### config.mk
export PLATFORM = ihp-sg13g2
export DESIGN_NAME = bit_deser_8x1_flat
export DESIGN_NICKNAME = d
export VERILOG_FILES = /design/src/rtl/subleq_pkg.sv /design/src/rtl/bit_deser_8x1_if.sv /design/src/rtl/bit_deser_8x1.sv /design/src/flat_wrapper.sv
export SDC_FILE = /design/constraint.sdc
export NUM_CORES = 1
export LEC_CHECK = 0
export ABC_AREA = 1
export BUFFER_PORTS_ARGS = -buffer_cell sg13g2_buf_2
export CORE_MARGIN = 25
export CORE_UTILIZATION = 56
export DETAILED_ROUTE_END_ITERATION = 12
export PLACE_DENSITY = 0.91
export SYNTH_ARGS = -nofsm -noshare
export SYNTH_HDL_FRONTEND = slang
export SYNTH_SLANG_ARGS = --single-unit
### constraint.sdc
create_clock -name clk -period 1.4 [get_ports clk]
set_clock_uncertainty 0.2 [all_clocks]
set_input_delay 0.14 -clock clk [delete_from_list [all_inputs] [get_ports clk]]
set_output_delay 0.14 -clock clk [all_outputs]
set_load 0.1 [all_outputs]
### src/rtl/subleq_pkg.sv
// Shared definitions for the subleq bit-serial datapath: capture FSM states,
// lane widths and the bit-index mapping used by both the sending and receiving ends.
package subleq_pkg;

  localparam int BYTE_W = 8;
  localparam int SEL_W  = 3;

  typedef enum logic [1:0] {
    ST_IDLE  = 2'd0,
    ST_SHIFT = 2'd1,
    ST_HOLD  = 2'd2
  } state_e;

  // Both ends of the 8x1 path derive the bit position from the same counter value.
  function automatic logic [SEL_W-1:0] sel_map(input logic [SEL_W-1:0] count,
                                               input bit lsb_first);
    if (lsb_first) begin
      return count;
    end else begin
      return 3'd7 - count;
    end
  endfunction

endpackage

### src/rtl/bit_deser_8x1_if.sv
// Serial-in / byte-out bundle of the bit deserializer; master drives the serial
// side and accepts the byte, slave is the deserializer itself.
interface bit_deser_8x1_if;
  import subleq_pkg::*;

  logic              start;
  logic              bit_in;
  logic              bit_valid;
  logic [BYTE_W-1:0] data_out;
  logic              data_valid;
  logic              data_ready;
  logic              busy;
  logic [SEL_W-1:0]  sel_out;
  logic              overrun;

  modport master (
    output start, bit_in, bit_valid, data_ready,
    input  data_out, data_valid, busy, sel_out, overrun
  );

  modport slave (
    input  start, bit_in, bit_valid, data_ready,
    output data_out, data_valid, busy, sel_out, overrun
  );

endinterface

### src/rtl/bit_deser_8x1.sv
// Serial-to-parallel capture: assembles one byte from a 1-bit lane and offers it
// on a valid/ready port; sel_out tracks the index the sending mux will drive.
module bit_deser_8x1
  import subleq_pkg::*;
#(
  parameter int LSB_FIRST = 1
) (
  input  logic            clk,
  input  logic            rst_n,
  bit_deser_8x1_if.slave  bus
);

  localparam bit LSB_FIRST_B = (LSB_FIRST != 0);

  state_e            state_r;
  logic [SEL_W-1:0]  count_r;
  logic [SEL_W-1:0]  sel_r;
  logic [BYTE_W-1:0] shift_r;
  logic [BYTE_W-1:0] data_out_r;
  logic              data_valid_r;
  logic              busy_r;
  logic              overrun_r;
  logic [BYTE_W-1:0] shift_bit_s;

  // Partial byte with the incoming bit already placed at the current index.
  always_comb begin
    shift_bit_s         = shift_r;
    shift_bit_s[sel_r]  = bus.bit_in;
  end

  // Capture FSM; every output is a register updated alongside the state.
  always_ff @(posedge clk or negedge rst_n) begin
    if (!rst_n) begin
      state_r      <= ST_IDLE;
      count_r      <= 3'd0;
      sel_r        <= sel_map(3'd0, LSB_FIRST_B);
      shift_r      <= 8'h00;
      data_out_r   <= 8'h00;
      data_valid_r <= 1'b0;
      busy_r       <= 1'b0;
      overrun_r    <= 1'b0;
    end else begin
      case (state_r)
        ST_IDLE: begin
          if (bus.start) begin
            state_r   <= ST_SHIFT;
            busy_r    <= 1'b1;
            count_r   <= 3'd0;
            sel_r     <= sel_map(3'd0, LSB_FIRST_B);
            shift_r   <= 8'h00;
            overrun_r <= 1'b0;
          end else begin
            state_r   <= ST_IDLE;
          end
        end
        ST_SHIFT: begin
          if (bus.start) begin
            // Restart wins over a coincident bit: the bit is dropped.
            count_r   <= 3'd0;
            sel_r     <= sel_map(3'd0, LSB_FIRST_B);
            shift_r   <= 8'h00;
            overrun_r <= 1'b0;
          end else if (bus.bit_valid) begin
            if (count_r == 3'd7) begin
              state_r      <= ST_HOLD;
              busy_r       <= 1'b0;
              data_out_r   <= shift_bit_s;
              data_valid_r <= 1'b1;
              count_r      <= 3'd0;
              sel_r        <= sel_map(3'd0, LSB_FIRST_B);
              shift_r      <= 8'h00;
            end else begin
              shift_r <= shift_bit_s;
              count_r <= count_r + 3'd1;
              sel_r   <= sel_map(count_r + 3'd1, LSB_FIRST_B);
            end
          end else begin
            state_r <= ST_SHIFT;
          end
        end
        ST_HOLD: begin
          if (bus.data_ready && bus.start) begin
            state_r      <= ST_SHIFT;
            busy_r       <= 1'b1;
            data_valid_r <= 1'b0;
            shift_r      <= 8'h00;
            overrun_r    <= 1'b0;
          end else if (bus.data_ready) begin
            state_r      <= ST_IDLE;
            data_valid_r <= 1'b0;
            overrun_r    <= overrun_r | bus.bit_valid;
          end else begin
            state_r      <= ST_HOLD;
            overrun_r    <= overrun_r | bus.bit_valid;
          end
        end
        default: begin
          state_r      <= ST_IDLE;
          busy_r       <= 1'b0;
          data_valid_r <= 1'b0;
          count_r      <= 3'd0;
          sel_r        <= sel_map(3'd0, LSB_FIRST_B);
        end
      endcase
    end
  end

  assign bus.data_out   = data_out_r;
  assign bus.data_valid = data_valid_r;
  assign bus.busy       = busy_r;
  assign bus.sel_out    = sel_r;
  assign bus.overrun    = overrun_r;

endmodule

### src/flat_wrapper.sv
// flat-port wrapper written by rule: the top's interface ports become plain ports
module bit_deser_8x1_flat import subleq_pkg::*;
#(
  parameter int LSB_FIRST = 1
)
  (clk, rst_n, bus_start, bus_bit_in, bus_bit_valid, bus_data_ready, bus_data_out, bus_data_valid, bus_busy, bus_sel_out, bus_overrun);
  bit_deser_8x1_if bus_i ();
  input  logic clk;
  input  logic rst_n;
  input wire logic [$bits(bus_i.start)-1:0] bus_start;
  input wire logic [$bits(bus_i.bit_in)-1:0] bus_bit_in;
  input wire logic [$bits(bus_i.bit_valid)-1:0] bus_bit_valid;
  input wire logic [$bits(bus_i.data_ready)-1:0] bus_data_ready;
  output wire logic [$bits(bus_i.data_out)-1:0] bus_data_out;
  output wire logic [$bits(bus_i.data_valid)-1:0] bus_data_valid;
  output wire logic [$bits(bus_i.busy)-1:0] bus_busy;
  output wire logic [$bits(bus_i.sel_out)-1:0] bus_sel_out;
  output wire logic [$bits(bus_i.overrun)-1:0] bus_overrun;
  assign bus_i.start = bus_start;
  assign bus_i.bit_in = bus_bit_in;
  assign bus_i.bit_valid = bus_bit_valid;
  assign bus_i.data_ready = bus_data_ready;
  assign bus_data_out = bus_i.data_out;
  assign bus_data_valid = bus_i.data_valid;
  assign bus_busy = bus_i.busy;
  assign bus_sel_out = bus_i.sel_out;
  assign bus_overrun = bus_i.overrun;
  bit_deser_8x1 #(.LSB_FIRST(LSB_FIRST)) u_core (.clk(clk), .rst_n(rst_n), .bus(bus_i));
endmodule
==> summary.md, run 1 <==
| Metric | Value |
|---|---|
| Fin crit period | 1314 ps |
| Wire length on Metal3 | 1737 um |
| CTS clock-pin slew for the worst setup and hold paths | 70 ps |
| Crit Path Class | in2reg |
| Power Density | 856.0 nW/um^2 |
| Global router's overall resource usage | 0.04858 |
| Total Neg Setup Slack | 0 ps |
| Top routing layer used | Metal4 |
| Starting Density | 0.5913 |
| Maximum buffer depth of the clock tree | 2 |
| Synth Instances | 152 |
| Largest family of logic cells by synthesized area | simple AND/OR/NAND/NOR gates |
| Layout cell share with drive strength beyond 1 | 0.2128 |
| Finished layout cell area | 2542 sq um |
| Synth warnings | 1 |
| CP required | 1300 ps |
| Wire per inst | 21.35 um |
| Buffers on Ports | 19 |
| Top cells by area, synth | dfrbpq_1, nand2_1, o21ai_1 |
| Crit-path slowest cell | dlygate4sd3_1 |
| Vias/cell | 5.920 |
| Max incr delay on CP | 360 ps |
| Startpoint types | input pin |
| Drt first pass iters | 4 |
| Buf/Inv on CP | 3 |
| Worst slew pin tran | 217.7 ps |
| Slew headroom | 0.9132 |
| Complex-gate fraction of the synthesized area | 0.1374 |
| DRC Markers | 0 |
| Placed wire-length estimate | 3133 um |
| RSZ-0062 raised after global routing | false |
| Via count | 1113 |
| Fillers | 195 |
| Synthesized area per cell | 14.68 sq um |
| Core area | 3774 sq um |
| Antenna violations before repair | 0 |
| Row count | 16 |
| Final Non-Filler Cells | 188 |
| Synth cell types | 19 |
| Crit path arrival time | 1210 ps |
| Total Wirelength | 4014 um |
| Status | complete, no violations |
| Nets | 193 |
| Synthesized flop and latch total | 24 |
| Antenna-violating nets left | 0 |
| Metal2 Wirelength | 2020 um |
| Clock Sinks | 24 |
| Syn Nets | 158 |
| Path type of the worst min-delay path | in2reg |
| Total CTS buffers | 5 |
| Routed length on Metal4 | 256 um |
| P_leak | 0.08787 uW |
| Slew Limit Fails | 0 |
| CTS tree | built |
| Peak supply drop | 6.545 mV |
| Simple-Gate Fraction of Synth Area | 0.2553 |
| Die Y | 113.1 um |
| Post-DP Area | 2420 sq um |
| Largest area contributor in the netlist | dfrbpq_1 |
| Post-synthesis mux area share | 0 |
| Post-synthesis xor/xnor area fraction | 0 |
| Crit-path leading delay family | buffers and inverters |
| Post-Syn Area | 2232 sq um |
| Fin. Hold Viols | 0 |
| TAP cells | 0 |
| Antenna Diode Count | 0 |
| Critical path peak fanout | 6 |
| Worst setup EP type | register |
| Final Cycle Share | 0.9382 |
| Yosys top cell area share | 0.5268 |
| Pins over their fanout limit | 0 |
| Clock Latency Late Sink | 200 ps |
| FMAX | 761.3 MHz |
| Setup violators final | 0 |
| DIE AREA | 12800 sq um |
| Sequential area share after synthesis | 0.5268 |
| GRT overflow | 0 |
| Dpl cells | 177 |
| Area of the multi-input gates | 876.4 sq um |
| Max Cap Viol | 0 |
| Initial DRC count | 121 |
| First-pass GRT wire length | 6724 um |
| Post-CTS Setup Bufs | 0 |
| Sequential cell area | 1183 sq um |
| H-tree Lvls | 2 |
| Syn-to-layout area delta | 13.90% |
| Vias in the first global route | 1126 |
| Routability Congestion | 0.4814 |
| Io pins | 20 |
| Pin count of the biggest net entering global routing | 9 |
| CTS Root Cell | buf_2 |
| Die width | 113.1 um |
| Cell breakdown of the critical path | dlygate4sd3_1 -> buf_2 -> o21ai_1 -> a21oi_2 -> buf_1 -> nand3_1 -> nand2_1 |
-- layout by cell type, fill, tap and decap left out --
cell type | synthesis | layout
dfrbpq_2 | 0 | 4
nor2_2 | 2 | 2
nor2_1 | 8 | 8
inv_2 | 1 | 1
a21oi_1 | 12 | 12
nand2b_1 | 3 | 3
buf_2 | 0 | 26
nor3_1 | 3 | 3
a21oi_2 | 1 | 1
inv_1 | 21 | 21
inv_4 | 1 | 1
nand2_2 | 4 | 4
nand2_1 | 37 | 37
nor2b_1 | 1 | 1
buf_1 | 0 | 9
nor2b_2 | 1 | 1
o21ai_1 | 19 | 19
dfrbpq_1 | 24 | 20
nand3_1 | 10 | 10
nand4_1 | 1 | 1
a22oi_1 | 1 | 1
dlygate4sd3_1 | 0 | 3
-- Yosys cell counts --
master    count
inv_2         1
nor2_1        8
a21oi_2       1
dfrbpq_1     24
nand4_1       1
nor2_2        2
o21ai_1      19
nand2_2       4
nor2b_2       1
nand3_1      10
a22oi_1       1
a21oi_1      12
nor3_1        3
nand2_1      37
buf_8         2
inv_4         1
nand2b_1      3
nor2b_1       1
inv_1        21
-- flip-flops by register name, indices dropped and copies added, names as in the netlist --
name / count
u_core.bus.overrun: 1
u_core.state_r: 2
u_core.shift_r: 8
u_core.bus.data_out: 8
u_core.bus.busy: 1
u_core.bus.data_valid: 1
u_core.bus.sel_out: 3
-- cell families (layout without fill, tap and decap cells) --
| group | after synthesis | after routing |
|---|---|---|
| and+or+nand+nor | 70 | 70 |
| buffers and inverters | 25 | 61 |
| DFF | 24 | 24 |
| AOI/OAI and AO/OA | 33 | 33 |
-- routing by layer --
metal   vias to the layer above  GRT usage
Metal4                        0   0.002643
Metal1                      576          -
Metal5                        -          0
Metal3                       41    0.07133
Metal2                      496     0.1276
-- metrics by stage --
| step | util | power [uW] | hold slack [ps] | setup slack, ps |
|---|---|---|---|---|
| finish | 0.6736 | 2176 | 24.47 | 86.46 |
| floorplan | - | 1768 | 37.01 | 61.79 |
| global route | 0.6736 | 2292 | 21.76 | 19.74 |
| CTS | 0.6721 | 2180 | 7.325 | 53.65 |
| global placement | 0.6413 | 1924 | 57.57 | 182.9 |
| detailed placement | 0.6413 | 1944 | 74.66 | 83.49 |
-- power by group --
group / switching [uW] / total [uW] / internal (uW)
combinational: 585 / 766 / 180
sequential: 78.9 / 1170 / 1090
clock: 141 / 237 / 95.3
total: 806 / 2180 / 1370
-- path summary, 6_finish.rpt --
check,to,slack [ps],cells past startpoint,start
max,u_core.shift_r[3],90,7,bus_bit_valid
min,u_core.state_r[1],20,4,bus_start
max reg2reg,u_core.shift_r[7],130,6,u_core.state_r[0]
min reg2reg,u_core.shift_r[7],90,2,u_core.shift_r[7]
max in group asynchronous,u_core.bus.data_valid,410,3,rst_n
min in group asynchronous,u_core.bus.data_out[2],310,2,rst_n
-- area by class of cell --
class	instances	share of cell area
sequential	24	0.4654
multi-input combinational	103	0.3448
timing repair buffer	30	0.1113
inverter	23	0.05211
clock buffer	8	0.02641
-- repair_timing --
item                                   CTS  global route
endpoints found under the hold margin    5             0
setup endpoints to repair                0            12
gates resized for setup                  0             3
hold buffers                             3             0
-- worst reg2reg max path: stages (launching register included) --
cell and delay [ps]:
dfrbpq_2 250, inv_4 40, nor2_1 160, nand2_1 130, nor2_2 180, inv_1 80, a21oi_1 90
Power figures use the tool's default switching activity.
==> inputs of run 2 (changes only) <==
CTS_BUF_LIST = sg13g2_buf_16   (was default)
REMOVE_ABC_BUFFERS = 1   (was default)
TNS_END_PERCENT = 10   (was default)
==> run 2 against run 1 <==
Net effect: critical path depth unchanged; first-iteration DRC count decreased by 59%; die area did not move; sequential share of layout area decreased by 2.4 points; total power increased by 22%; final cell count shrank 3.2%; critical path type is now reg2reg; largest cell class unchanged.
==> summary.md, run 2 (same netlist as run 1, synthesis figures left out) <==
| Metric | Value |
|---|---|
| Status | complete, no violations (unchanged) |
| Global router's overall resource usage | 0.04687 (was 0.04858) |
| Crit Path Class | reg2reg (was in2reg) |
| Path type of the worst min-delay path | in2reg (unchanged) |
| Syn-to-layout area delta | 19.35% (was 13.90%) |
| First-pass GRT wire length | 6458 um (was 6724 um) |
| Initial DRC count | 50 (was 121) |
| Clock Sinks | 24 (unchanged) |
| Crit path arrival time | 1080 ps (was 1210 ps) |
| Die Y | 113.1 um (unchanged) |
| Critical path peak fanout | 7 (was 6) |
| Vias/cell | 6.093 (was 5.920) |
| Reg2Reg Depth | 7 (was 6) |
| Final Non-Filler Cells | 182 (was 188) |
| H-tree Lvls | 2 (unchanged) |
| Crit-path leading delay family | simple AND/OR/NAND/NOR gates (was buffers and inverters) |
| Setup violators final | 0 (unchanged) |
| Crit-path slowest cell | dfrbpq_1 (was dlygate4sd3_1) |
| Drt first pass iters | 4 (unchanged) |
| Buffers on Ports | 19 (unchanged) |
| Peak supply drop | 8.876 mV (was 6.545 mV) |
| Slew Limit Fails | 0 (unchanged) |
| Core area | 3774 sq um (unchanged) |
| Final Cycle Share | 0.9099 (was 0.9382) |
| GRT overflow | 0 (unchanged) |
| P_leak | 0.08687 uW (was 0.08787 uW) |
| Worst hold stages | 4 (unchanged) |
| TAP cells | 0 (unchanged) |
| Power Density | 1000 nW/um^2 (was 856.0 nW/um^2) |
| Nets | 190 (was 193) |
| CP required | 1200 ps (was 1300 ps) |
| Clock Latency Late Sink | 130 ps (was 200 ps) |
| Maximum buffer depth of the clock tree | 2 (unchanged) |
| FMAX | 785.0 MHz (was 761.3 MHz) |
| Total Wirelength | 4020 um (was 4014 um) |
| Die width | 113.1 um (unchanged) |
| CP most frequent cell | nor2_2 |
| Most frequent cells in the layout | nand2_1, dfrbpq_1, inv_1 (was nand2_1, buf_2, inv_1) |
| Placed wire-length estimate | 3121 um (was 3133 um) |
| Starting Density | 0.5913 (unchanged) |
| Routability Congestion | 0.4762 (was 0.4814) |
| Pin count of the biggest net entering global routing | 9 (unchanged) |
| Buf/Inv on CP | 2 (was 3) |
| Fin. Hold Viols | 0 (unchanged) |
| Fin crit period | 1274 ps (was 1314 ps) |
| DIE AREA | 12800 sq um (unchanged) |
| Worst slew pin tran | 224.4 ps (was 217.7 ps) |
| Antenna-violating nets left | 0 (unchanged) |
| Setup WS pre-CTS | 93.53 ps (was 83.49 ps) |
| Cell breakdown of the critical path | inv_4 -> nor2_2 -> nand2_2 -> nor2_2 -> buf_2 -> nand2_1 -> o21ai_1 (was dlygate4sd3_1 -> buf_2 -> o21ai_1 -> a21oi_2 -> buf_1 -> nand3_1 -> nand2_1) |
| Max Cap Viol | 0 (unchanged) |
| Most common cell after layout, fill and taps aside | nand2_1 (unchanged) |
| CTS tree | built (unchanged) |
| Stages on worst setup path | 7 (unchanged) |
| Startpoint types | register (was input pin) |
| Final core utilization | 0.7058 (was 0.6736) |
| Layout cell share with drive strength beyond 1 | 0.2033 (was 0.2128) |
| CTS clock-pin slew for the worst setup and hold paths | 20 ps (was 70 ps) |
| DRC Markers | 0 (unchanged) |
| Io pins | 20 (unchanged) |
| Final worst setup slack | 126.2 ps (was 86.46 ps) |
| RSZ-0062 raised after global routing | false (unchanged) |
| Worst setup EP type | register (unchanged) |
| Total CTS buffers | 5 (unchanged) |
| Row count | 16 (unchanged) |
| Slew headroom | 0.9105 (was 0.9132) |
| Antenna violations before repair | 0 (unchanged) |
| Wire per inst | 22.09 um (was 21.35 um) |
| CTS Root Cell | buf_16 (was buf_2) |
| Dpl cells | 177 (unchanged) |
| Pins over their fanout limit | 0 (unchanged) |
| Max incr delay on CP | 270 ps (was 360 ps) |
| Vias in the first global route | 1084 (was 1126) |
| CTS hold repair buffers | 0 (was 3) |
| Antenna Diode Count | 0 (unchanged) |
| Via count | 1109 (was 1113) |
==> run 2: cell types whose count changed in the layout (fill, tap and decap cells not counted), moves of 3 or more <==
cell / previous run / this run
dfrbpq_2: 4 / 0
buf_16: 0 / 5
buf_1: 9 / 6
dfrbpq_1: 20 / 24
dlygate4sd3_1: 3 / 0
buf_2: 26 / 20
==> run 2: metal layers <==
layer | global-route usage | part of all wire | wire, um | vias up
Metal1 | - | - | - | 570
Metal2 | 0.1234 | 0.55 | 2226 | 501
Metal3 | 0.07047 | 0.42 | 1681 | 38
Metal4 | 0 | 0.028 | 112 | 0
Metal5 | 0 | 0 | 0 | -
==> run 2: final timing paths <==
| check | startpoint | to | slack, ps |
|---|---|---|---|
| max in group asynchronous | rst_n | u_core.state_r[0] | 650 |
| worst max-delay path | u_core.state_r[0] | u_core.bus.data_out[1] | 130 |
| worst max register to register | u_core.state_r[0] | u_core.bus.data_out[1] | 130 |
| worst min-delay path | bus_data_ready | u_core.state_r[1] | 40 |
| worst min register to register | u_core.shift_r[7] | u_core.shift_r[7] | 70 |
| min in group asynchronous | rst_n | u_core.bus.data_valid | 60 |
==> run 2: worst register-to-register path, stage delays in order (launching register included) <==
cell and delay (ps):
dfrbpq_1 270, inv_4 60, nor2_2 100, nand2_2 80, nor2_2 160, buf_2 160, nand2_1 80, o21ai_1 50
==> run 2: timing repair <==
| action | in CTS | in global routing |
|---|---|---|
| gates resized for setup | 0 | 1 |
| setup buffers | 0 | 0 |
| endpoints found under the setup margin | 0 | 13 |
==> run 2: power by group <==
group / switching [uW] / internal [uW]
combinational: 595 / 175
clock: 194 / 519
sequential: 82.4 / 1100
total: 871 / 1790
==> run 2: metrics by stage <==
stage | total power (uW) | hold slack (ps) | cell area, sq um | TNS [ps]
final | 2664 | 40.21 | 2664 | 0
after global routing | 2789 | 42.91 | 2664 | 0
after CTS | 2672 | 25.13 | 2660 | 0
after detailed placement | 1943 | 62.72 | 2433 | 0
after global placement | 1911 | 61.05 | 2433 | 0
after floorplan | 1749 | 37.01 | 2185 | -1084
==> run 2: area by class of cell <==
class	count	area, sq um
clock buffers	5	226.8
fillers	175	1110
inverters	23	132.5
multi-input cells	103	880.0
flip-flops and latches	24	1176
repair buffers	27	248.6
